This run uses the ASAP7 PDK with modified .lib files. The gates' delay, capacitance and power values were changed, so the results differ from those of the original ASAP7. The other PDK files (.lef, .gds, wire RC) are unchanged.

<file path="src/rtl/picoblaze_interrupt_arbiter_if.sv">
// Core-side port bus and interrupt handshake of the PicoBlaze interrupt arbiter.
//
// master (core side)    : drives port_id, out_port, write_strobe, read_strobe,
//                         interrupt_ack; receives interrupt, rd_data, rd_hit
// slave  (arbiter side) : the mirror image of master
interface picoblaze_interrupt_arbiter_if;
  logic [7:0] port_id;
  logic [7:0] out_port;
  logic       write_strobe;
  logic       read_strobe;
  logic       interrupt_ack;
  logic       interrupt;
  logic [7:0] rd_data;
  logic       rd_hit;

  modport master (
    output port_id, out_port, write_strobe, read_strobe, interrupt_ack,
    input  interrupt, rd_data, rd_hit
  );

  modport slave (
    input  port_id, out_port, write_strobe, read_strobe, interrupt_ack,
    output interrupt, rd_data, rd_hit
  );
endinterface

</file>
<file path="src/rtl/picoblaze_interrupt_arbiter.sv">
// Multi-source interrupt arbiter for the PicoBlaze core.
// Latches rising edges on up to 8 event sources into pending bits, masks and
// prioritises them (index 0 highest), and drives the core's single interrupt
// line. The request is held until interrupt_ack, after which the arbiter stays
// in service until firmware writes an end-of-interrupt (EOI).
//
// Ports
//   clk      : system clock
//   reset    : synchronous, active-high reset
//   src_req  : NUM_SRC event inputs, a 0->1 transition is one event
//   bus      : slave side of the core port bus (port_id/out_port/strobes,
//              interrupt/interrupt_ack handshake, registered rd_data/rd_hit)
//
// Writes: port_id[5] loads the mask, port_id[4] is EOI (SERVICE only).
// Reads : STATUS_PORT, PEND_PORT, MASK_RD_PORT, OVR_PORT, one cycle latency.
module picoblaze_interrupt_arbiter #(
  parameter int         NUM_SRC      = 4,
  parameter logic [7:0] STATUS_PORT  = 8'h01,
  parameter logic [7:0] PEND_PORT    = 8'h02,
  parameter logic [7:0] MASK_RD_PORT = 8'h03,
  parameter logic [7:0] OVR_PORT     = 8'h04
) (
  input  logic                         clk,
  input  logic                         reset,
  input  logic [NUM_SRC-1:0]           src_req,
  picoblaze_interrupt_arbiter_if.slave bus
);

  localparam logic [1:0] S_IDLE    = 2'd0;
  localparam logic [1:0] S_ASSERT  = 2'd1;
  localparam logic [1:0] S_SERVICE = 2'd2;

  logic [1:0]         state;
  logic [NUM_SRC-1:0] src_q;
  logic [NUM_SRC-1:0] pend;
  logic [NUM_SRC-1:0] ovr;
  logic [NUM_SRC-1:0] mask;
  logic [2:0]         act_id;
  logic               irq;
  logic [7:0]         rd_data_q;
  logic               rd_hit_q;

  logic [NUM_SRC-1:0] evt;
  logic [NUM_SRC-1:0] req;
  logic [NUM_SRC-1:0] eoi_clr;
  logic [2:0]         win_id;
  logic               eoi;
  logic               mask_wr;
  logic [7:0]         status;
  logic [7:0]         rd_next;
  logic               hit_next;

  // read_strobe is informational and out_port is only partly decoded.
  logic unused_bits;
  assign unused_bits = ^{bus.read_strobe, bus.out_port};

  assign bus.interrupt = irq;
  assign bus.rd_data   = rd_data_q;
  assign bus.rd_hit    = rd_hit_q;

  // Event detection, write decode and the EOI clear vector.
  // EOI only counts in SERVICE so a stray write elsewhere cannot drop a request.
  always_comb begin
    evt     = src_req & ~src_q;
    req     = pend & mask;
    mask_wr = bus.write_strobe & bus.port_id[5];
    eoi     = bus.write_strobe & bus.port_id[4] & (state == S_SERVICE);
    eoi_clr = '0;
    for (int i = 0; i < NUM_SRC; i++) begin
      if (eoi && (act_id == 3'(i))) eoi_clr[i] = 1'b1;
    end
  end

  // Priority encoder: scanning downwards leaves the lowest set index.
  always_comb begin
    win_id = 3'd0;
    for (int i = NUM_SRC - 1; i >= 0; i--) begin
      if (req[i]) win_id = 3'(i);
    end
  end

  // Read decode on the full port address; the registered result matches the
  // core's pipelined input mux.
  always_comb begin
    status   = {(state == S_SERVICE), irq, 3'b000, act_id};
    rd_next  = 8'h00;
    hit_next = 1'b1;
    case (bus.port_id)
      STATUS_PORT:  rd_next = status;
      PEND_PORT:    rd_next = 8'(pend);
      MASK_RD_PORT: rd_next = 8'(mask);
      OVR_PORT:     rd_next = 8'(ovr);
      default:      hit_next = 1'b0;
    endcase
  end

  // Pending/overrun bookkeeping, mask register, arbitration FSM and read
  // registers. A new event on the source being cleared by EOI wins for pend,
  // while its overrun is still cleared. act_id returns to 0 at EOI so STATUS
  // reads zero while idle.
  always_ff @(posedge clk) begin
    if (reset) begin
      src_q     <= src_req;
      pend      <= '0;
      ovr       <= '0;
      mask      <= '0;
      state     <= S_IDLE;
      act_id    <= 3'd0;
      irq       <= 1'b0;
      rd_data_q <= 8'h00;
      rd_hit_q  <= 1'b0;
    end else begin
      src_q     <= src_req;
      pend      <= (pend & ~eoi_clr) | evt;
      ovr       <= (ovr | (evt & pend)) & ~eoi_clr;
      rd_data_q <= rd_next;
      rd_hit_q  <= hit_next;
      if (mask_wr) mask <= bus.out_port[NUM_SRC-1:0];
      case (state)
        S_IDLE: begin
          if (|req) begin
            act_id <= win_id;
            irq    <= 1'b1;
            state  <= S_ASSERT;
          end
        end
        S_ASSERT: begin
          if (bus.interrupt_ack) begin
            irq   <= 1'b0;
            state <= S_SERVICE;
          end
        end
        S_SERVICE: begin
          if (eoi) begin
            act_id <= 3'd0;
            state  <= S_IDLE;
          end
        end
        default: state <= S_IDLE;
      endcase
    end
  end

endmodule
</file>
<file path="src/flat_wrapper.sv">
// flat-port wrapper written by rule: the top's interface ports become plain ports
module picoblaze_interrupt_arbiter_flat 
#(
  parameter int         NUM_SRC      = 4,
  parameter logic [7:0] STATUS_PORT  = 8'h01,
  parameter logic [7:0] PEND_PORT    = 8'h02,
  parameter logic [7:0] MASK_RD_PORT = 8'h03,
  parameter logic [7:0] OVR_PORT     = 8'h04
)
  (clk, reset, src_req, bus_port_id, bus_out_port, bus_write_strobe, bus_read_strobe, bus_interrupt_ack, bus_interrupt, bus_rd_data, bus_rd_hit);
  picoblaze_interrupt_arbiter_if bus_i ();
  input  logic clk;
  input  logic reset;
  input  logic [NUM_SRC-1:0] src_req;
  input wire logic [$bits(bus_i.port_id)-1:0] bus_port_id;
  input wire logic [$bits(bus_i.out_port)-1:0] bus_out_port;
  input wire logic [$bits(bus_i.write_strobe)-1:0] bus_write_strobe;
  input wire logic [$bits(bus_i.read_strobe)-1:0] bus_read_strobe;
  input wire logic [$bits(bus_i.interrupt_ack)-1:0] bus_interrupt_ack;
  output wire logic [$bits(bus_i.interrupt)-1:0] bus_interrupt;
  output wire logic [$bits(bus_i.rd_data)-1:0] bus_rd_data;
  output wire logic [$bits(bus_i.rd_hit)-1:0] bus_rd_hit;
  assign bus_i.port_id = bus_port_id;
  assign bus_i.out_port = bus_out_port;
  assign bus_i.write_strobe = bus_write_strobe;
  assign bus_i.read_strobe = bus_read_strobe;
  assign bus_i.interrupt_ack = bus_interrupt_ack;
  assign bus_interrupt = bus_i.interrupt;
  assign bus_rd_data = bus_i.rd_data;
  assign bus_rd_hit = bus_i.rd_hit;
  picoblaze_interrupt_arbiter #(.NUM_SRC(NUM_SRC), .STATUS_PORT(STATUS_PORT), .PEND_PORT(PEND_PORT), .MASK_RD_PORT(MASK_RD_PORT), .OVR_PORT(OVR_PORT)) u_core (.clk(clk), .reset(reset), .src_req(src_req), .bus(bus_i));
endmodule
</file>
<file path="config.mk">
export PLATFORM = asap7
export DESIGN_NAME = picoblaze_interrupt_arbiter_flat
export DESIGN_NICKNAME = d
export VERILOG_FILES = /design/src/rtl/picoblaze_interrupt_arbiter_if.sv /design/src/rtl/picoblaze_interrupt_arbiter.sv /design/src/flat_wrapper.sv
export SDC_FILE = /design/constraint.sdc
export NUM_CORES = 1
export LEC_CHECK = 0
export ABC_AREA = 1
export ABC_CLOCK_PERIOD_IN_PS = 248
export BUFFER_PORTS_ARGS = -buffer_cell BUFx2_ASAP7_75t_R
export CORE_UTILIZATION = 40
export CORNER = TC
export DETAILED_ROUTE_END_ITERATION = 12
export PLACE_DENSITY_LB_ADDON = 0.2
export SYNTH_ARGS = -nofsm -noshare
export SYNTH_HDL_FRONTEND = slang
export SYNTH_SLANG_ARGS = --single-unit
export TC_NLDM_LIB_FILES = /design/modified/asap7sc7p5t_AO_RVT_TT_nldm_211120.lib /design/modified/asap7sc7p5t_INVBUF_RVT_TT_nldm_220122.lib /design/modified/asap7sc7p5t_OA_RVT_TT_nldm_211120.lib /design/modified/asap7sc7p5t_SIMPLE_RVT_TT_nldm_211120.lib /design/modified/asap7sc7p5t_SEQ_RVT_TT_nldm_220123.lib
</file>
<file path="constraint.sdc">
# times in ps, capacitances in fF
create_clock -name clk -period 248 [get_ports clk]
set_clock_uncertainty 20 [all_clocks]
set_input_delay 37.2 -clock clk [delete_from_list [all_inputs] [get_ports clk]]
set_output_delay 37.2 -clock clk [all_outputs]
set_load 10 [all_outputs]
</file>
<file path="asap7_excerpts/config.mk">
# Excerpt of asap7/config.mk
# A value set with ?= is a default, which the design's own settings replace.
export DONT_USE_CELLS          = *x1p*_ASAP7* *xp*_ASAP7*
export DONT_USE_CELLS          += SDF* ICG*
export PLACE_DENSITY ?= 0.60
export MIN_ROUTING_LAYER       ?= M2
export MIN_CLK_ROUTING_LAYER   ?= M4
export MAX_ROUTING_LAYER       ?= M7
</file>
<file path="asap7_excerpts/tech.lef">
# Excerpt of asap7/lef/asap7_tech_1x_201209.lef
LAYER M2
  TYPE ROUTING ;
  DIRECTION HORIZONTAL ;
  WIDTH 0.018 ;
  PITCH 0.045 0.036 ;
END M2
LAYER M3
  TYPE ROUTING ;
  DIRECTION VERTICAL ;
  PITCH 0.036 ;
  WIDTH 0.018 ;
END M3
LAYER M4
  TYPE ROUTING ;
  DIRECTION HORIZONTAL ;
  PITCH 0.048 ;
  WIDTH 0.024 ;
END M4
LAYER M5
  TYPE ROUTING ;
  DIRECTION VERTICAL ;
  PITCH 0.048 ;
  WIDTH 0.024 ;
END M5
LAYER M6
  TYPE ROUTING ;
  DIRECTION HORIZONTAL ;
  PITCH 0.064 ;
  WIDTH 0.032 ;
END M6
LAYER M7
  TYPE ROUTING ;
  DIRECTION VERTICAL ;
  PITCH 0.064 ;
  WIDTH 0.032 ;
  TYPE ROUTING ;
  DIRECTION VERTICAL ;
END M7
# Excerpt of asap7/lef/asap7sc7p5t_28_R_1x_220121a.lef
SITE asap7sc7p5t
  CLASS CORE ;
  SIZE 0.054 BY 0.270 ;
END asap7sc7p5t
</file>
<file path="asap7_excerpts/setRC.tcl">
# Excerpt of asap7/setRC.tcl
# kohm/um and fF/um, for estimates until the routed wires are extracted.
set_layer_rc -layer M2 -resistance 4.62311E-02 -capacitance 1.84542E-01
set_layer_rc -layer M3 -resistance 3.63251E-02 -capacitance 1.53955E-01
set_layer_rc -layer M4 -resistance 2.03083E-02 -capacitance 1.89434E-01
set_layer_rc -layer M5 -resistance 1.93005E-02 -capacitance 1.71593E-01
set_layer_rc -layer M6 -resistance 1.18619E-02 -capacitance 1.76146E-01
set_layer_rc -layer M7 -resistance 1.25311E-02 -capacitance 1.47030E-01
set_wire_rc -signal -resistance 3.23151E-02 -capacitance 1.73323E-01
set_wire_rc -clock -resistance 5.13971E-02 -capacitance 1.44549E-01
</file>
<file path="asap7_excerpts/modified/cells.lib">
/* modified .lib (not the original values) */
/* Excerpt of the modified library that the flow read. Cells: for some kinds of gate, the type with
   the most instances after synthesis of run 1. It also covers part of the worst setup path after
   synthesis of run 1. Some of that path's arcs have their delay table, with only the index points
   near the path's slews and loads. The other tables are samples, cut to their first index points.
   All files have the units and conditions of the first. Everything else is left out. */
/* /design/modified/asap7sc7p5t_AO_RVT_TT_nldm_211120.lib (modified) */
library (asap7sc7p5t_AO_RVT_TT_nldm_211120) {
  delay_model : table_lookup;
  capacitive_load_unit (1,ff);
  leakage_power_unit : "1pW";
  time_unit : "1ps";
  voltage_unit : "1V";
  nom_voltage : 0.7;
  lu_table_template (delay_template_7x7_x1) {
    variable_1 : input_net_transition;
    variable_2 : total_output_net_capacitance;
  }
  cell (AO21x1_ASAP7_75t_R) {
    area : 0.08748;
    leakage_power () {
      value : 163.8;
    }
    pin (Y) {
      direction : output;
      function : "(A1 * A2) + (B)";
      timing () {
        related_pin : "A1";
        timing_sense : positive_unate;
        timing_type : combinational;
        cell_rise (delay_template_7x7_x1) {
          index_1 ("5, 10");
          index_2 ("0.72, 1.44");
          values ( \
            "27.9353, 33.4183", \
            "29.7915, 35.2718" \
          );
        }
      }
    }
    pin (A1) {
      direction : input;
      capacitance : 0.389217;
      rise_capacitance : 0.389217;
      fall_capacitance : 0.383235;
    }
    pin (A2) {
      direction : input;
      capacitance : 0.399014;
      rise_capacitance : 0.399014;
      fall_capacitance : 0.398727;
    }
    pin (B) {
      direction : input;
      capacitance : 0.399516;
      rise_capacitance : 0.395157;
      fall_capacitance : 0.399516;
    }
  }
}
/* /design/modified/asap7sc7p5t_INVBUF_RVT_TT_nldm_220122.lib (modified) */
library (asap7sc7p5t_INVBUF_RVT_TT_nldm_211120) {
  lu_table_template (delay_template_7x7_x1) {
    variable_1 : input_net_transition;
    variable_2 : total_output_net_capacitance;
  }
  power_lut_template (power_template_7x7_x1) {
    variable_1 : input_transition_time;
    variable_2 : total_output_net_capacitance;
  }
  cell (BUFx3_ASAP7_75t_R) {
    area : 0.08748;
    leakage_power () {
      value : 296.722;
    }
    pin (Y) {
      direction : output;
      function : "A";
    }
    pin (A) {
      direction : input;
      capacitance : 0.428121;
      rise_capacitance : 0.428121;
      fall_capacitance : 0.428105;
    }
  }
  cell (BUFx6f_ASAP7_75t_R) {
    area : 0.1458;
    pin (Y) {
      direction : output;
      function : "A";
      timing () {
        related_pin : "A";
        timing_sense : positive_unate;
        timing_type : combinational;
        cell_fall (delay_template_7x7_x1) {
          index_1 ("5, 10, 20");
          index_2 ("2.88, 5.76, 11.52");
          values ( \
            "17.4414, 19.9147, 24.0505", \
            "19.4544, 21.9298, 26.074", \
            "23.3864, 25.8268, 29.9714" \
          );
        }
      }
    }
    pin (A) {
      direction : input;
      capacitance : 0.817952;
      rise_capacitance : 0.817149;
      fall_capacitance : 0.817952;
    }
  }
  cell (INVx1_ASAP7_75t_R) {
    area : 0.04374;
    leakage_power () {
      value : 94.1322;
    }
    pin (Y) {
      direction : output;
      function : "!A";
      internal_power () {
        related_pin : "A";
        rise_power (power_template_7x7_x1) {
          index_1 ("5, 10, 20");
          index_2 ("0.72, 1.44, 2.88");
          values ( \
            "0.0948293, 0.0973105, 0.0989867", \
            "0.0906649, 0.0930056, 0.0937225", \
            "0.0892047, 0.0906844, 0.0936257" \
          );
        }
      }
    }
    pin (A) {
      direction : input;
      capacitance : 0.607529;
      rise_capacitance : 0.607529;
      fall_capacitance : 0.607254;
    }
  }
  cell (INVx3_ASAP7_75t_R) {
    area : 0.0729;
    pin (Y) {
      direction : output;
      function : "!A";
      timing () {
        related_pin : "A";
        timing_sense : negative_unate;
        timing_type : combinational;
        cell_fall (delay_template_7x7_x1) {
          index_1 ("5, 10, 20");
          index_2 ("1.44, 2.88, 5.76");
          values ( \
            "5.62781, 7.39801, 10.9401", \
            "7.20229, 9.34711, 12.8616", \
            "9.3924, 12.3063, 16.7667" \
          );
        }
      }
    }
    pin (A) {
      direction : input;
      capacitance : 1.73152;
      rise_capacitance : 1.73043;
      fall_capacitance : 1.73152;
    }
  }
}
/* /design/modified/asap7sc7p5t_OA_RVT_TT_nldm_211120.lib (modified) */
library (asap7sc7p5t_OA_RVT_TT_nldm_211120) {
  lu_table_template (delay_template_7x7_x1) {
    variable_1 : input_net_transition;
    variable_2 : total_output_net_capacitance;
  }
  cell (OAI21x1_ASAP7_75t_R) {
    area : 0.11664;
    leakage_power () {
      value : 207.326;
    }
    pin (Y) {
      direction : output;
      function : "(!A1 * !A2) + (!B)";
      timing () {
        related_pin : "A1";
        timing_sense : negative_unate;
        timing_type : combinational;
        cell_rise (delay_template_7x7_x1) {
          index_1 ("5, 10");
          index_2 ("0.72, 1.44");
          values ( \
            "13.8443, 17.6631", \
            "15.8771, 19.7342" \
          );
        }
      }
    }
    pin (A1) {
      direction : input;
      capacitance : 1.00116;
      rise_capacitance : 1.00116;
      fall_capacitance : 0.987345;
    }
    pin (A2) {
      direction : input;
      capacitance : 0.857247;
      rise_capacitance : 0.857247;
      fall_capacitance : 0.85718;
    }
    pin (B) {
      direction : input;
      capacitance : 1.12562;
      rise_capacitance : 1.1237;
      fall_capacitance : 1.12562;
    }
  }
}
/* /design/modified/asap7sc7p5t_SIMPLE_RVT_TT_nldm_211120.lib (modified) */
library (asap7sc7p5t_SIMPLE_RVT_TT_nldm_211120) {
  lu_table_template (delay_template_7x7_x1) {
    variable_1 : input_net_transition;
    variable_2 : total_output_net_capacitance;
  }
  power_lut_template (power_template_7x7_x1) {
    variable_1 : input_transition_time;
    variable_2 : total_output_net_capacitance;
  }
  cell (NAND2x1_ASAP7_75t_R) {
    area : 0.08748;
    leakage_power () {
      value : 181.559;
    }
    pin (Y) {
      direction : output;
      function : "(!A) + (!B)";
      timing () {
        related_pin : "B";
        timing_sense : negative_unate;
        timing_type : combinational;
        cell_rise (delay_template_7x7_x1) {
          index_1 ("10, 20");
          index_2 ("1.44, 2.88, 5.76");
          values ( \
            "12.6419, 18.2806, 29.3685", \
            "16.1087, 21.7454, 32.7844" \
          );
        }
      }
      internal_power () {
        related_pin : "B";
        rise_power (power_template_7x7_x1) {
          index_1 ("5, 10, 20");
          index_2 ("0.72, 1.44, 2.88");
          values ( \
            "0.199712, 0.207656, 0.214091", \
            "0.191855, 0.198079, 0.205279", \
            "0.184083, 0.188819, 0.195993" \
          );
        }
      }
    }
    pin (A) {
      direction : input;
      capacitance : 0.653521;
      rise_capacitance : 0.653521;
      fall_capacitance : 0.629621;
    }
    pin (B) {
      direction : input;
      capacitance : 0.653618;
      rise_capacitance : 0.652636;
      fall_capacitance : 0.653618;
    }
  }
  cell (NAND2x2_ASAP7_75t_R) {
    area : 0.1458;
    pin (Y) {
      direction : output;
      function : "(!A) + (!B)";
      timing () {
        related_pin : "B";
        timing_sense : negative_unate;
        timing_type : combinational;
        cell_rise (delay_template_7x7_x1) {
          index_1 ("10, 20, 40");
          index_2 ("1.44, 2.88");
          values ( \
            "9.8832, 12.8119", \
            "12.9128, 16.2425", \
            "17.2659, 21.7405" \
          );
        }
        cell_fall (delay_template_7x7_x1) {
          index_1 ("10, 20, 40");
          index_2 ("1.44, 2.88, 5.76");
          values ( \
            "7.94894, 10.0504, 14.0948", \
            "9.95203, 12.7436, 17.166", \
            "12.5201, 16.3836, 22.4045" \
          );
        }
      }
    }
    pin (A) {
      direction : input;
      capacitance : 1.26855;
      rise_capacitance : 1.26855;
      fall_capacitance : 1.21938;
    }
    pin (B) {
      direction : input;
      capacitance : 1.34608;
      rise_capacitance : 1.34517;
      fall_capacitance : 1.34608;
    }
  }
  cell (NOR2x2_ASAP7_75t_R) {
    area : 0.1458;
    leakage_power () {
      value : 219.929;
    }
    pin (Y) {
      direction : output;
      function : "(!A * !B)";
      timing () {
        related_pin : "A";
        timing_sense : negative_unate;
        timing_type : combinational;
        cell_rise (delay_template_7x7_x1) {
          index_1 ("5, 10");
          index_2 ("1.44, 2.88");
          values ( \
            "16.6818, 21.7981", \
            "19.3495, 24.4989" \
          );
        }
      }
    }
    pin (A) {
      direction : input;
      capacitance : 1.44809;
      rise_capacitance : 1.39698;
      fall_capacitance : 1.44809;
    }
    pin (B) {
      direction : input;
      capacitance : 1.53812;
      rise_capacitance : 1.53812;
      fall_capacitance : 1.53264;
    }
  }
  cell (OR3x1_ASAP7_75t_R) {
    area : 0.08748;
    leakage_power () {
      value : 102.738;
    }
    pin (Y) {
      direction : output;
      function : "(A) + (B) + (C)";
      timing () {
        related_pin : "A";
        timing_sense : positive_unate;
        timing_type : combinational;
        cell_fall (delay_template_7x7_x1) {
          index_1 ("10, 20, 40");
          index_2 ("0.72, 1.44");
          values ( \
            "25.1785, 28.5584", \
            "27.8765, 31.2483", \
            "33.0204, 36.4684" \
          );
        }
      }
    }
    pin (A) {
      direction : input;
      capacitance : 0.437717;
      rise_capacitance : 0.437717;
      fall_capacitance : 0.436165;
    }
    pin (B) {
      direction : input;
      capacitance : 0.409266;
      rise_capacitance : 0.40089;
      fall_capacitance : 0.409266;
    }
    pin (C) {
      direction : input;
      capacitance : 0.409478;
      rise_capacitance : 0.40032;
      fall_capacitance : 0.409478;
    }
  }
  cell (TIELOx1_ASAP7_75t_R) {
    area : 0.04374;
    leakage_power () {
      value : 3.17873;
    }
    pin (L) {
      direction : output;
      function : "0";
    }
  }
}
/* /design/modified/asap7sc7p5t_SEQ_RVT_TT_nldm_220123.lib (modified) */
library (asap7sc7p5t_SEQ_RVT_TT_nldm_220123) {
  lu_table_template (delay_template_7x7) {
    variable_1 : input_net_transition;
    variable_2 : total_output_net_capacitance;
  }
  power_lut_template (passive_power_template_7x1) {
    variable_1 : input_transition_time;
  }
  cell (DFFHQNx1_ASAP7_75t_R) {
    area : 0.2916;
    leakage_power () {
      value : 381.363;
    }
    pin (QN) {
      direction : output;
      function : "IQN";
      timing () {
        related_pin : "CLK";
        timing_sense : non_unate;
        timing_type : rising_edge;
        cell_fall (delay_template_7x7) {
          index_1 ("5, 10");
          index_2 ("1.44, 2.88");
          values ( \
            "54.1731, 63.071", \
            "56.0322, 64.9309" \
          );
        }
      }
    }
    pin (CLK) {
      direction : input;
      capacitance : 0.375041;
      rise_capacitance : 0.374829;
      fall_capacitance : 0.375041;
      internal_power () {
        when : "(!D * !QN)";
        fall_power (passive_power_template_7x1) {
          index_1 ("5, 10");
          values ( \
            "0.550884, 0.547589" \
          );
        }
      }
    }
    pin (D) {
      direction : input;
      capacitance : 0.441469;
      rise_capacitance : 0.441469;
      fall_capacitance : 0.439008;
    }
    ff (IQN,IQNN) {
      clocked_on : "CLK";
      next_state : "!D";
    }
  }
}
</file>
Results with the modified .lib:
Yosys cells after proc, flatten, opt, wreduce, memory -nomap -nowiden
Index checks and enable logic that the tools add are counted.
{"block": "classes", "eq_ne": 12, "n_reduce_logical": 13, "bitwise": 12, "mux": 20}
{"op": "$pmux 8 s4", "count": 1}
{"op": "$and 4x4->4", "count": 5}
{"op": "$eq 8x2->1 const B", "count": 2}
{"op": "$mux 2", "count": 7}
{"op": "$reduce_and 3->1", "count": 3}
{"op": "$eq 8x1->1 const B", "count": 1}
{"op": "$eq 8x3->1 const B", "count": 1}
{"op": "$not 4->4", "count": 2}
{"op": "$or 4x4->4", "count": 2}
{"op": "$reduce_or 4->1", "count": 2}
{"op": "$mux 1", "count": 7}
{"op": "$eq 3x2->1 const B", "count": 2}
{"op": "$mux 3", "count": 2}
{"op": "$pmux 2 s3", "count": 1}
{"op": "$pmux 3 s2", "count": 1}
{"op": "$logic_and 1x1->1", "count": 4}
{"op": "$ne 2x1->1 const B", "count": 2}
{"op": "$reduce_bool 2->1", "count": 2}
{"op": "$and 1x1->1", "count": 3}
{"op": "$eq 3x1->1 const B", "count": 1}
{"op": "$logic_not 3->1", "count": 1}
{"op": "$eq 2x1->1 const B", "count": 1}
{"op": "$eq 2x2->1 const B", "count": 1}
{"op": "$logic_not 2->1", "count": 1}
{"op": "2 further kinds", "count": 2}
{"block": "totals", "output_inout_bits": 10, "in_bits": 25, "elab_cells": 66, "register_bits": 31}

Longest topological paths before layout
Gate-level depths: netlist of run 1.
{"block": "depth", "ltp_word": 7, "mapped_depth": 9}

Worst setup path after synthesis of run 1
Ideal clock, no wire load.
{"block": "synth_timing", "kind": "register -> register", "startpoint": "register u_core.state[1]", "endpoint": "register u_core.ovr[1]", "t_arrival_ps": 202.5, "required_ps": 222.5, "path_stages_with_launch": 10, "path_buffers": 1, "path_slack_ps": 20.0, "path_cell_list": "DFFHQNx1 > INVx3 > NAND2x2 > OR3x1 > BUFx6f > OR3x1 > NAND2x1 > INVx2 > NAND2x2 > INVx3"}
{"block": "synth_between", "elab_chain_len": 6}
{"item": "from (decl)", "line_no": "picoblaze_interrupt_arbiter.sv:33", "rtl": "logic [1:0] state;"}
{"item": "from (signal assigned)", "line_no": "picoblaze_interrupt_arbiter.sv:107", "rtl": "state <= S_IDLE;"}
{"item": "from (signal assigned)", "line_no": "picoblaze_interrupt_arbiter.sv:124", "rtl": "state <= S_ASSERT;"}
{"item": "from (signal assigned)", "line_no": "picoblaze_interrupt_arbiter.sv:130", "rtl": "state <= S_SERVICE;"}
{"item": "$eq 2x2->1", "line_no": "picoblaze_interrupt_arbiter.sv:67", "rtl": "eoi = bus.write_strobe & bus.port_id[4] & (state == S_SERVICE);"}
{"item": "$and 1x1->1", "line_no": "picoblaze_interrupt_arbiter.sv:67"}
{"item": "$logic_and 1x1->1", "line_no": "picoblaze_interrupt_arbiter.sv:70", "rtl": "if (eoi && (act_id == 3'(i))) eoi_clr[i] = 1'b1;"}
{"item": "$mux 1", "line_no": "picoblaze_interrupt_arbiter.sv:70"}
{"item": "$not 4->4", "line_no": "picoblaze_interrupt_arbiter.sv:115", "rtl": "ovr <= (ovr | (evt & pend)) & ~eoi_clr;"}
{"item": "$and 4x4->4", "line_no": "picoblaze_interrupt_arbiter.sv:115"}
{"item": "to (signal assigned)", "line_no": "picoblaze_interrupt_arbiter.sv:115"}
{"item": "to (decl)", "line_no": "picoblaze_interrupt_arbiter.sv:36", "rtl": "logic [NUM_SRC-1:0] ovr;"}
Every way passes these cells.
A chain may end at the register's enable or synchronous reset.

Worst setup path after layout of run 1
{"block": "layout_timing", "startpoint": "register u_core.state[1]", "endpoint": "register u_core.ovr[2]"}
The elaborated chain is that of the path after synthesis.

The excerpt's cells in the synthesized netlist of run 1
{"lib_cell": "INVx1", "count": 38, "area_um2": 1.662}
{"lib_cell": "DFFHQNx1", "count": 28, "area_um2": 8.165}
{"lib_cell": "NAND2x1", "count": 20, "area_um2": 1.750}
{"lib_cell": "NAND2x2", "count": 18, "area_um2": 2.624}
{"lib_cell": "OR3x1", "count": 14, "area_um2": 1.225}
{"lib_cell": "OAI21x1", "count": 12, "area_um2": 1.400}
{"lib_cell": "AO21x1", "count": 10, "area_um2": 0.875}
{"lib_cell": "INVx3", "count": 10, "area_um2": 0.729}
{"lib_cell": "NOR2x2", "count": 4, "area_um2": 0.583}
{"lib_cell": "BUFx3", "count": 4, "area_um2": 0.350}
{"lib_cell": "BUFx6f", "count": 1, "area_um2": 0.146}
{"lib_cell": "TIELOx1", "count": 1, "area_um2": 0.044}
{"lib_cell": "other types (7)", "count": 50, "area_um2": 5.263}
{"lib_cell": "total", "count": 210, "area_um2": 24.815}

Slew, load and delay along the worst setup path after synthesis of run 1
Ideal clock, no wire load.
{"block": "synth_path_start", "kind": "register -> register", "launch_clock_arrival_ps": 0.0}
{"lib_cell": "DFFHQNx1", "arc": "CLK -> QN", "edge_in_out": "rise -> fall", "input_slew_ps": 0.0, "output_load_fF": 2.36, "arc_delay_ps": 58.0}
{"lib_cell": "INVx3", "arc": "A -> Y", "edge_in_out": "fall -> rise", "input_slew_ps": 33.6, "output_load_fF": 2.22, "arc_delay_ps": 15.6}
{"lib_cell": "NAND2x2", "arc": "B -> Y", "edge_in_out": "rise -> fall", "input_slew_ps": 17.4, "output_load_fF": 2.37, "arc_delay_ps": 11.1}
{"lib_cell": "OR3x1", "arc": "A -> Y", "edge_in_out": "fall -> fall", "input_slew_ps": 14.2, "output_load_fF": 0.82, "arc_delay_ps": 26.8}
{"lib_cell": "BUFx6f", "arc": "A -> Y", "edge_in_out": "fall -> fall", "input_slew_ps": 11.9, "output_load_fF": 3.89, "arc_delay_ps": 21.1}
{"lib_cell": "OR3x1", "arc": "A -> Y", "edge_in_out": "fall -> fall", "input_slew_ps": 10.1, "output_load_fF": 0.65, "arc_delay_ps": 24.9}
{"lib_cell": "NAND2x1", "arc": "B -> Y", "edge_in_out": "fall -> rise", "input_slew_ps": 11.2, "output_load_fF": 2.03, "arc_delay_ps": 15.3}
{"lib_cell": "INVx2", "arc": "A -> Y", "edge_in_out": "rise -> fall", "input_slew_ps": 27.3, "output_load_fF": 1.35, "arc_delay_ps": 11.7}
{"lib_cell": "NAND2x2", "arc": "B -> Y", "edge_in_out": "fall -> rise", "input_slew_ps": 12.2, "output_load_fF": 1.73, "arc_delay_ps": 11.2}
{"lib_cell": "INVx3", "arc": "A -> Y", "edge_in_out": "rise -> fall", "input_slew_ps": 17.1, "output_load_fF": 0.44, "arc_delay_ps": 6.9}
{"block": "synth_path_end", "t_arrival_ps": 202.5, "required_ps": 222.5, "path_slack_ps": 20.0}

Results with the modified .lib:
==> impl_metrics.env, run 1 <==
export IMPL_outcome="complete, no violations"
export IMPL_grt_pass1_wl_um=682
export IMPL_fin_crit_sh=0.972
export IMPL_p_seq_frac=0.566
export IMPL_required_ps=283
export IMPL_cp_top_family="simple AND/OR/NAND/NOR gates"
export IMPL_tns_ps=0
export IMPL_dieHeight_um=9.88
export IMPL_routed_wirelength_um=391
export IMPL_tightest_slew_ps=55.7
export IMPL_max_freq_ghz=4.15
export IMPL_grt_pass1_vias=1631
export IMPL_via_per_inst=5.19
export IMPL_avgSynthCellArea_um2=0.118
export IMPL_cts_max_level=1
export IMPL_hp_class="in2reg"
export IMPL_syn_area_um2=24.8
export IMPL_crit_slowest_cell="DFFHQNx1"
export IMPL_crit_path_start_kind="register"
export IMPL_drtPass1Iterations=3
export IMPL_worstSetupPathType="reg2reg"
export IMPL_ys_seq_elements=28
export IMPL_power_frac_comb=0.210
export IMPL_synth_area_leaders="DFFHQNx1 (33%), NAND2x2 (11%), NAND3x1 (9.0%), NAND2x1 (7.1%), INVx1 (6.7%)"
export IMPL_yosysTopAreaCell="DFFHQNx1"
export IMPL_die_area_um2=97.5
export IMPL_use_m3=0.105
export IMPL_place_congestion=0.514
export IMPL_slew_viol_final=0
export IMPL_power_density_nw_per_um2=8080
export IMPL_insertion_delay_ps=54
export IMPL_grt_max_degree=16
export IMPL_synthCells=210
export IMPL_synth_top_area_share=0.329
export IMPL_arrival_ps=276
export IMPL_grt_m2_usage=0.114
export IMPL_hold_viol_final=0
export IMPL_irDropWorstVdd_mv=2.07
export IMPL_drcViolationCount=0
export IMPL_final_min_clock_period_ps=241
export IMPL_cts_root_buf="BUFx2"
export IMPL_fill_cells=336
export IMPL_relSlewSlack=0.826
export IMPL_switching_share=0.265
export IMPL_dieWidth_um=9.88
export IMPL_vias=1615
export IMPL_cap_violations=0
export IMPL_rsz0062_at_grt="no"
export IMPL_antenna_cells=0
export IMPL_end_kind="register"
export IMPL_grt_ovfl_total=0
export IMPL_cts_buffer_depth=2
export IMPL_row_count=28
export IMPL_ys_types=19
export IMPL_p_sw_w=0.0000648
export IMPL_cts_sinks=28
export IMPL_finalPower_w=0.000245
export IMPL_p_leak_nw=44.0
export IMPL_ys_seq_area_frac=0.329
export IMPL_use_m4=0.0182
export IMPL_worstPathMaxFanout=6
export IMPL_io_pins=35
export IMPL_place_area_um2=28.8
export IMPL_initial_core_util=0.419
export IMPL_dp_hpwl_um=324
export IMPL_core_um2=59.2
export IMPL_design_area_um2=30.3
export IMPL_pwr_share_clk=0.224
export IMPL_multi_input_area_um2=12.8
export IMPL_max_stage_delay_ps=73
export IMPL_busiest_layer="M2"
export IMPL_routedWlPerCell_um=1.26
export IMPL_finish_utilization=0.512
export IMPL_finalSetupViolCount=0
export IMPL_nNetsFinal=281
export IMPL_port_buffers=27
export IMPL_drive_gt1_frac=0.412
export IMPL_seq_area_um2=8.16
export IMPL_crit_chain="INVx3, NAND2x2, OR3x2, OR3x1, NAND2x1, INVx2, NAND2x2, INVx3"
export IMPL_path_clk_slew_ps=45
export IMPL_syn_to_final_growth_pct=22.0
export IMPL_cts_buffers_inserted=3
export IMPL_p_int_w=0.000180
export IMPL_yosys_warnings=1
export IMPL_cts_tree="done"
export IMPL_crit_buf_inv=3
export IMPL_grt_use_total=0.0531
export IMPL_drt_antenna_violating_nets=0
export IMPL_first_iter_violations=18
registers in the layout, summed over array words and instances (netlist names):
name	cells
u_core.bus.interrupt	1
u_core.src_q	4
u_core.mask	4
u_core.bus.rd_data	6
u_core.pend	4
u_core.act_id	2
u_core.ovr	4
u_core.state	2
u_core.bus.rd_hit	1
power by group through the flow:
stage / Sequential, W / Clock, W / Combinational (W)
floorplan: 0.000143 / 0 / 0.0000344
global placement: 0.000144 / 0 / 0.0000480
detailed placement: 0.000144 / 0 / 0.0000482
CTS: 0.000139 / 0.0000572 / 0.0000517
global route: 0.000139 / 0.0000605 / 0.0000545
finish: 0.000138 / 0.0000548 / 0.0000515
repair_timing:
action                                  in CTS  in global routing
setup buffers                                0                  1
hold buffers                                13                  0
resized for setup                            1                  0
pin swaps                                    0                  1
endpoints found under the hold margin        9                  0
endpoints found under the setup margin       1                  2
path summary, 6_finish.rpt:
check | slack [ps] | from | cells past startpoint | end
worst max-delay path | 7 | u_core.state[1] | 8 | u_core.ovr[2]
worst min-delay path | 2 | bus_interrupt_ack | 5 | u_core.state[0]
worst max register to register | 7 | u_core.state[1] | 8 | u_core.ovr[2]
worst min register to register | 40 | u_core.bus.interrupt | 2 | u_core.bus.rd_data[6]
placed cells by master (no fill, tap or decap):
master / n
AO21x1: 10
BUFx2: 43
BUFx4f: 1
BUFx6f: 9
DFFHQNx1: 28
INVx1: 38
INVx2: 11
INVx3: 10
NAND2x1: 20
NAND2x2: 18
NAND3x1: 14
NOR2x1: 2
NOR2x2: 4
OAI21x1: 12
OAI22x1: 2
OR2x2: 8
OR3x1: 13
OR3x2: 1
OR4x1: 9
TIELOx1: 2
routing by layer:
layer  vias to the layer above  part of all wire  routed length, um
M7                           -                 0                  0
M6                           0                 0                  0
M5                           0             0.061                 24
M4                          21             0.051                 20
M3                          48              0.48                186
M2                         826              0.41                159
M1                         720                 -                  -
metrics by stage:
step	hold WS (ps)	std cells	setup WS, ps
after detailed placement	24.9	293	6.16
after floorplan	5.85	211	20.0
final	1.62	311	7.03
after CTS	0.573	310	4.59
after global routing	0.288	311	1.14
after global placement	25.0	293	7.97
cells in the mapped netlist:
cell and count:
INVx1 38, OAI22x1 2, OR4x1 9, NOR2x1 2, OAI21x1 12, TIELOx1 1, NAND3x1 14, BUFx2 4
BUFx3 4, NAND2x2 18, INVx2 11, OR3x1 14, NAND2x1 20, INVx3 10, BUFx6f 1, AO21x1 10
NOR2x2 4, DFFHQNx1 28, OR2x2 8
worst reg2reg max path, stage delays in order (launching register included):
cell and delay (ps):
DFFHQNx1 73, INVx3 17, NAND2x2 13, OR3x2 41
OR3x1 30, NAND2x1 17, INVx2 13, NAND2x2 12
INVx3 7
final cells by class:
cell class	count	share of cell area
Clock buffer	4	0.0111
Multi-Input combinational cell	113	0.423
Tap cell	56	0.0539
Timing Repair Buffer	49	0.140
Tie cell	2	0.00289
Inverter	59	0.100
Sequential cell	28	0.270
kinds of logic after synthesis:
group | synth area share
DFF | 0.329
and+or+nand+nor | 0.412
AOI/OAI and AO/OA | 0.103
other | 0.00176
buffers and inverters | 0.154
Note: power is estimated with default switching activity, not from simulation.
==> run 2, diff against run 1 <==
Settings changed: CTS_BUF_LIST from default to BUFx4_ASAP7_75t_R BUFx8_ASAP7_75t_R BUFx16f_ASAP7_75t_R, SKIP_LAST_GASP from default to 1.
Results with the modified .lib:
==> impl_metrics.env, run 2 (synthesized netlist as in run 1, its figures left out) <==
export IMPL_design_area_um2=30.3
export IMPL_arrival_ps=274
export IMPL_port_buffers=27
export IMPL_setup_slack_ps=11.4
export IMPL_required_ps=285
export IMPL_stdcell_count=311
export IMPL_drive_gt1_frac=0.408
export IMPL_grt_use_total=0.0531
export IMPL_vias=1609
export IMPL_largest_reg_flops=6
export IMPL_crit_path_start_kind="register"
export IMPL_cap_violations=0
export IMPL_grt_ovfl_total=0
export IMPL_routed_wirelength_um=393
export IMPL_max_freq_ghz=4.23
export IMPL_insertion_delay_ps=58
export IMPL_drtPass1Iterations=3
export IMPL_end_kind="register"
export IMPL_row_count=28
export IMPL_worstPathMaxFanout=5
export IMPL_path_clk_slew_ps=27
export IMPL_finalSetupViolCount=0
export IMPL_grt_pass1_wl_um=680
export IMPL_dieHeight_um=9.88
export IMPL_drt_antenna_violating_nets=0
export IMPL_initial_core_util=0.419
export IMPL_worstSetupPathType="reg2reg"
export IMPL_grt_max_degree=16
export IMPL_cts_buffers_inserted=3
export IMPL_hold_viol_final=0
export IMPL_cts_root_buf="BUFx4"
export IMPL_relSlewSlack=0.825
export IMPL_outcome="complete, no violations"
export IMPL_grt_pass1_vias=1618
export IMPL_cts_tree="done"
export IMPL_first_iter_violations=9
export IMPL_fin_crit_sh=0.954
export IMPL_final_common_cell="BUFx2"
export IMPL_multi_input_area_um2=12.8
export IMPL_place_area_um2=28.8
export IMPL_cts_max_level=1
export IMPL_rsz0062_at_grt="no"
export IMPL_drcViolationCount=0
export IMPL_irDropWorstVdd_mv=2.24
export IMPL_hp_class="in2reg"
export IMPL_dp_hpwl_um=324
export IMPL_core_um2=59.2
export IMPL_power_density_nw_per_um2=8180
export IMPL_via_per_inst=5.17
export IMPL_placedCellCount=293
export IMPL_dp_slack_ps=6.16
export IMPL_routedWlPerCell_um=1.26
export IMPL_p_leak_nw=44.1
export IMPL_tightest_slew_ps=56.0
export IMPL_antenna_cells=0
export IMPL_nNetsFinal=281
export IMPL_fill_cells=336
export IMPL_layout_common_cells="BUFx2 (40), INVx1 (39), DFFHQNx1 (28)"
export IMPL_final_min_clock_period_ps=237
export IMPL_dieWidth_um=9.88
export IMPL_die_area_um2=97.5
export IMPL_place_congestion=0.514
export IMPL_cts_buffer_depth=2
export IMPL_slew_viol_final=0
export IMPL_tns_ps=0
export IMPL_finalPower_w=0.000248
export IMPL_cts_sinks=28
export IMPL_syn_to_final_growth_pct=22.1
export IMPL_io_pins=35
export IMPL_seq_area_um2=8.16
-- run 2: layout make-up --
class / count / area share
Clock buffer: 3 / 0.0101
Clock inverter: 1 / 0.00144
Inverter: 59 / 0.100
Multi-Input combinational cell: 113 / 0.423
Sequential cell: 28 / 0.269
Tap cell: 56 / 0.0539
Tie cell: 2 / 0.00289
Timing Repair Buffer: 49 / 0.140
-- run 2: stage by stage --
stage / utilization / hold WS (ps)
final: 0.512 / 1.43
after global routing: 0.512 / 1.17
after CTS: 0.509 / 0.291
after detailed placement: 0.487 / 24.9
after global placement: 0.487 / 25.0
after floorplan: - / 5.85
-- run 2: path summary, 6_finish.rpt --
path / start / to / slack (ps) / depth (start not counted)
max: u_core.state[1] / u_core.ovr[2] / 11 / 8
min: bus_interrupt_ack / u_core.state[0] / 1 / 5
min reg2reg: u_core.bus.interrupt / u_core.bus.rd_data[6] / 42 / 2
max reg2reg: u_core.state[1] / u_core.ovr[2] / 11 / 8
-- run 2: metal layers --
layer	wire (um)	part of all wire	global-route usage
M2	160	0.41	0.112
M3	185	0.47	0.105
M6	0	0	0
M4	21	0.053	0.0182
M5	25	0.064	0.0224
M7	0	0	0
-- run 2: worst max-delay path: stages (launching register included) --
cell      delay [ps]
DFFHQNx1          69
INVx3             17
NAND2x2           12
OR3x2             39
OR3x1             28
NAND2x1           17
INVx2             13
NAND2x2           12
INVx3              7
-- run 2: timing repair --
item / 4_1_cts / 5_1_grt
hold endpoints to repair: 9 / 0
hold buffers: 13 / 0
gates resized for setup: 0 / 1
setup buffers: 0 / 1
endpoints found under the setup margin: 0 / 4
-- run 2: where the power goes --
group	switching, W	internal, W	leakage, nW	total [W]
Sequential	0.00000476	0.000134	10.4	0.000139
Clock	0.0000324	0.0000251	0.566	0.0000575
Combinational	0.0000272	0.0000242	33.2	0.0000515
Total	0.0000644	0.000183	44.1	0.000248
==> run 3, diff against run 2 <==
Settings changed: BUFFER_PORTS_ARGS -buffer_cell BUFx2_ASAP7_75t_R to default, DONT_BUFFER_PORTS from default to 1.
Results with the modified .lib:
==> impl_metrics.env, run 3 (synthesized netlist as in run 1, its figures left out) <==
export IMPL_seq_area_um2=8.16
export IMPL_syn_to_final_growth_pct=19.4
export IMPL_dp_hpwl_um=319
export IMPL_tightest_slew_ps=108
export IMPL_irDropWorstVdd_mv=2.09
export IMPL_grt_max_degree=16
export IMPL_multi_input_area_um2=12.8
export IMPL_outcome="complete, no violations"
export IMPL_cts_sinks=28
export IMPL_final_min_clock_period_ps=240
export IMPL_drive_gt1_frac=0.391
export IMPL_worstPathMaxFanout=7
export IMPL_cts_tree="done"
export IMPL_insertion_delay_ps=58
export IMPL_first_iter_violations=21
export IMPL_vias=1596
export IMPL_cts_buffers_inserted=3
export IMPL_cts_buffer_depth=2
export IMPL_die_area_um2=97.5
export IMPL_fill_cells=352
export IMPL_tns_ps=0
export IMPL_drt_antenna_violating_nets=0
export IMPL_grt_pass1_vias=1681
export IMPL_grt_pass1_wl_um=718
export IMPL_path_clk_slew_ps=28
export IMPL_hp_class="in2reg"
export IMPL_row_count=28
export IMPL_rsz0062_at_grt="no"
export IMPL_cts_setup_buffers=0
export IMPL_arrival_ps=277
export IMPL_port_buffers=0
export IMPL_fin_hold_ws_ps=0.754
export IMPL_power_density_nw_per_um2=8320
export IMPL_place_congestion=0.507
export IMPL_layout_common_cells="INVx1 (39), BUFx2 (35), DFFHQNx1 (28)"
export IMPL_cap_violations=0
export IMPL_hold_viol_final=0
export IMPL_reg2regPathDepth=8
export IMPL_slew_viol_final=0
export IMPL_finalSetupViolCount=0
export IMPL_whs_path_depth=3
export IMPL_crit_path_start_kind="register"
export IMPL_dieHeight_um=9.88
export IMPL_drtPass1Iterations=2
export IMPL_cts_max_level=1
export IMPL_required_ps=285
export IMPL_relSlewSlack=0.664
export IMPL_end_kind="register"
export IMPL_setup_slack_ps=8.33
export IMPL_final_common_cell="INVx1"
export IMPL_initial_core_util=0.419
export IMPL_fin_crit_sh=0.966
export IMPL_p_leak_nw=42.5
export IMPL_routedWlPerCell_um=1.34
export IMPL_drcViolationCount=0
export IMPL_worstSetupPathType="reg2reg"
export IMPL_io_pins=35
export IMPL_antenna_cells=0
export IMPL_cts_root_buf="BUFx4"
export IMPL_core_um2=59.2
export IMPL_routed_wirelength_um=406
export IMPL_dp_slack_ps=7.35
export IMPL_grt_use_total=0.0564
export IMPL_nNetsFinal=274
export IMPL_dieWidth_um=9.88
export IMPL_largest_reg_flops=6
export IMPL_max_freq_ghz=4.17
export IMPL_grt_ovfl_total=0
export IMPL_via_per_inst=5.25
==> run 3: changes by cell type in the layout (fill, tap and decap cells not counted), sizes merged <==
cell / change
BUF: -7
==> run 3: report_power, final <==
| group | total [W] | internal (W) | leakage [nW] | switching [W] |
|---|---|---|---|---|
| clock network | 0.0000581 | 0.0000251 | 0.566 | 0.0000330 |
| registers | 0.000139 | 0.000134 | 10.4 | 0.00000475 |
| logic | 0.0000495 | 0.0000236 | 31.6 | 0.0000259 |
==> run 3: worst paths after layout <==
path                        start        endpoint  slack [ps]
setup / recovery  u_core.state[1]   u_core.ovr[3]           8
hold / removal     bus_port_id[5]  u_core.mask[2]         0.8
setup reg to reg  u_core.state[1]   u_core.ovr[3]           8
hold reg to reg     u_core.ovr[1]   u_core.ovr[1]          54
==> run 3: layout make-up <==
class,count,area share
clock inverter,1,0.00148
tie,2,0.00295
sequential,28,0.275
inverter,59,0.102
clock buffer,3,0.0103
tap,56,0.0551
multi-input combinational,113,0.432
timing repair buffer,42,0.121
==> run 3: critical path, stage by stage (launching register included) <==
cell and delay, ps:
DFFHQNx1 68, INVx3 17, NAND2x2 13, OR3x2 41, OR3x1 30, NAND2x1 16
INVx2 13, NAND2x2 12, INVx3 7
==> run 3: metrics by stage <==
| stage | instance area, um^2 | total power (W) | instances | utilization |
|---|---|---|---|---|
| 6_report | 29.6 | 0.000247 | 304 | 0.501 |
| 5_1_grt | 29.6 | 0.000256 | 304 | 0.501 |
| 4_1_cts | 29.6 | 0.000249 | 303 | 0.499 |
| 3_5_place_dp | 26.7 | 0.000184 | 265 | 0.451 |
| 3_3_place_gp | 26.7 | 0.000183 | 265 | 0.451 |
| 2_1_floorplan | 24.9 | 0.000177 | 211 | - |
==> run 3: what timing repair did <==
| item | in CTS | in global routing |
|---|---|---|
| hold endpoints to repair | 28 | 1 |
| hold buffers | 34 | 1 |
| resized for setup | 0 | 1 |
| endpoints found under the setup margin | 0 | 4 |
==> run 3: layer usage <==
layer  up-vias  wire [um]  global-route usage
M6           0          0                   0
M7           -          0                   0
M5           0         26              0.0271
M2         813        161               0.119
M3          53        195               0.113
M1         706          -                   -
M4          24         23              0.0149
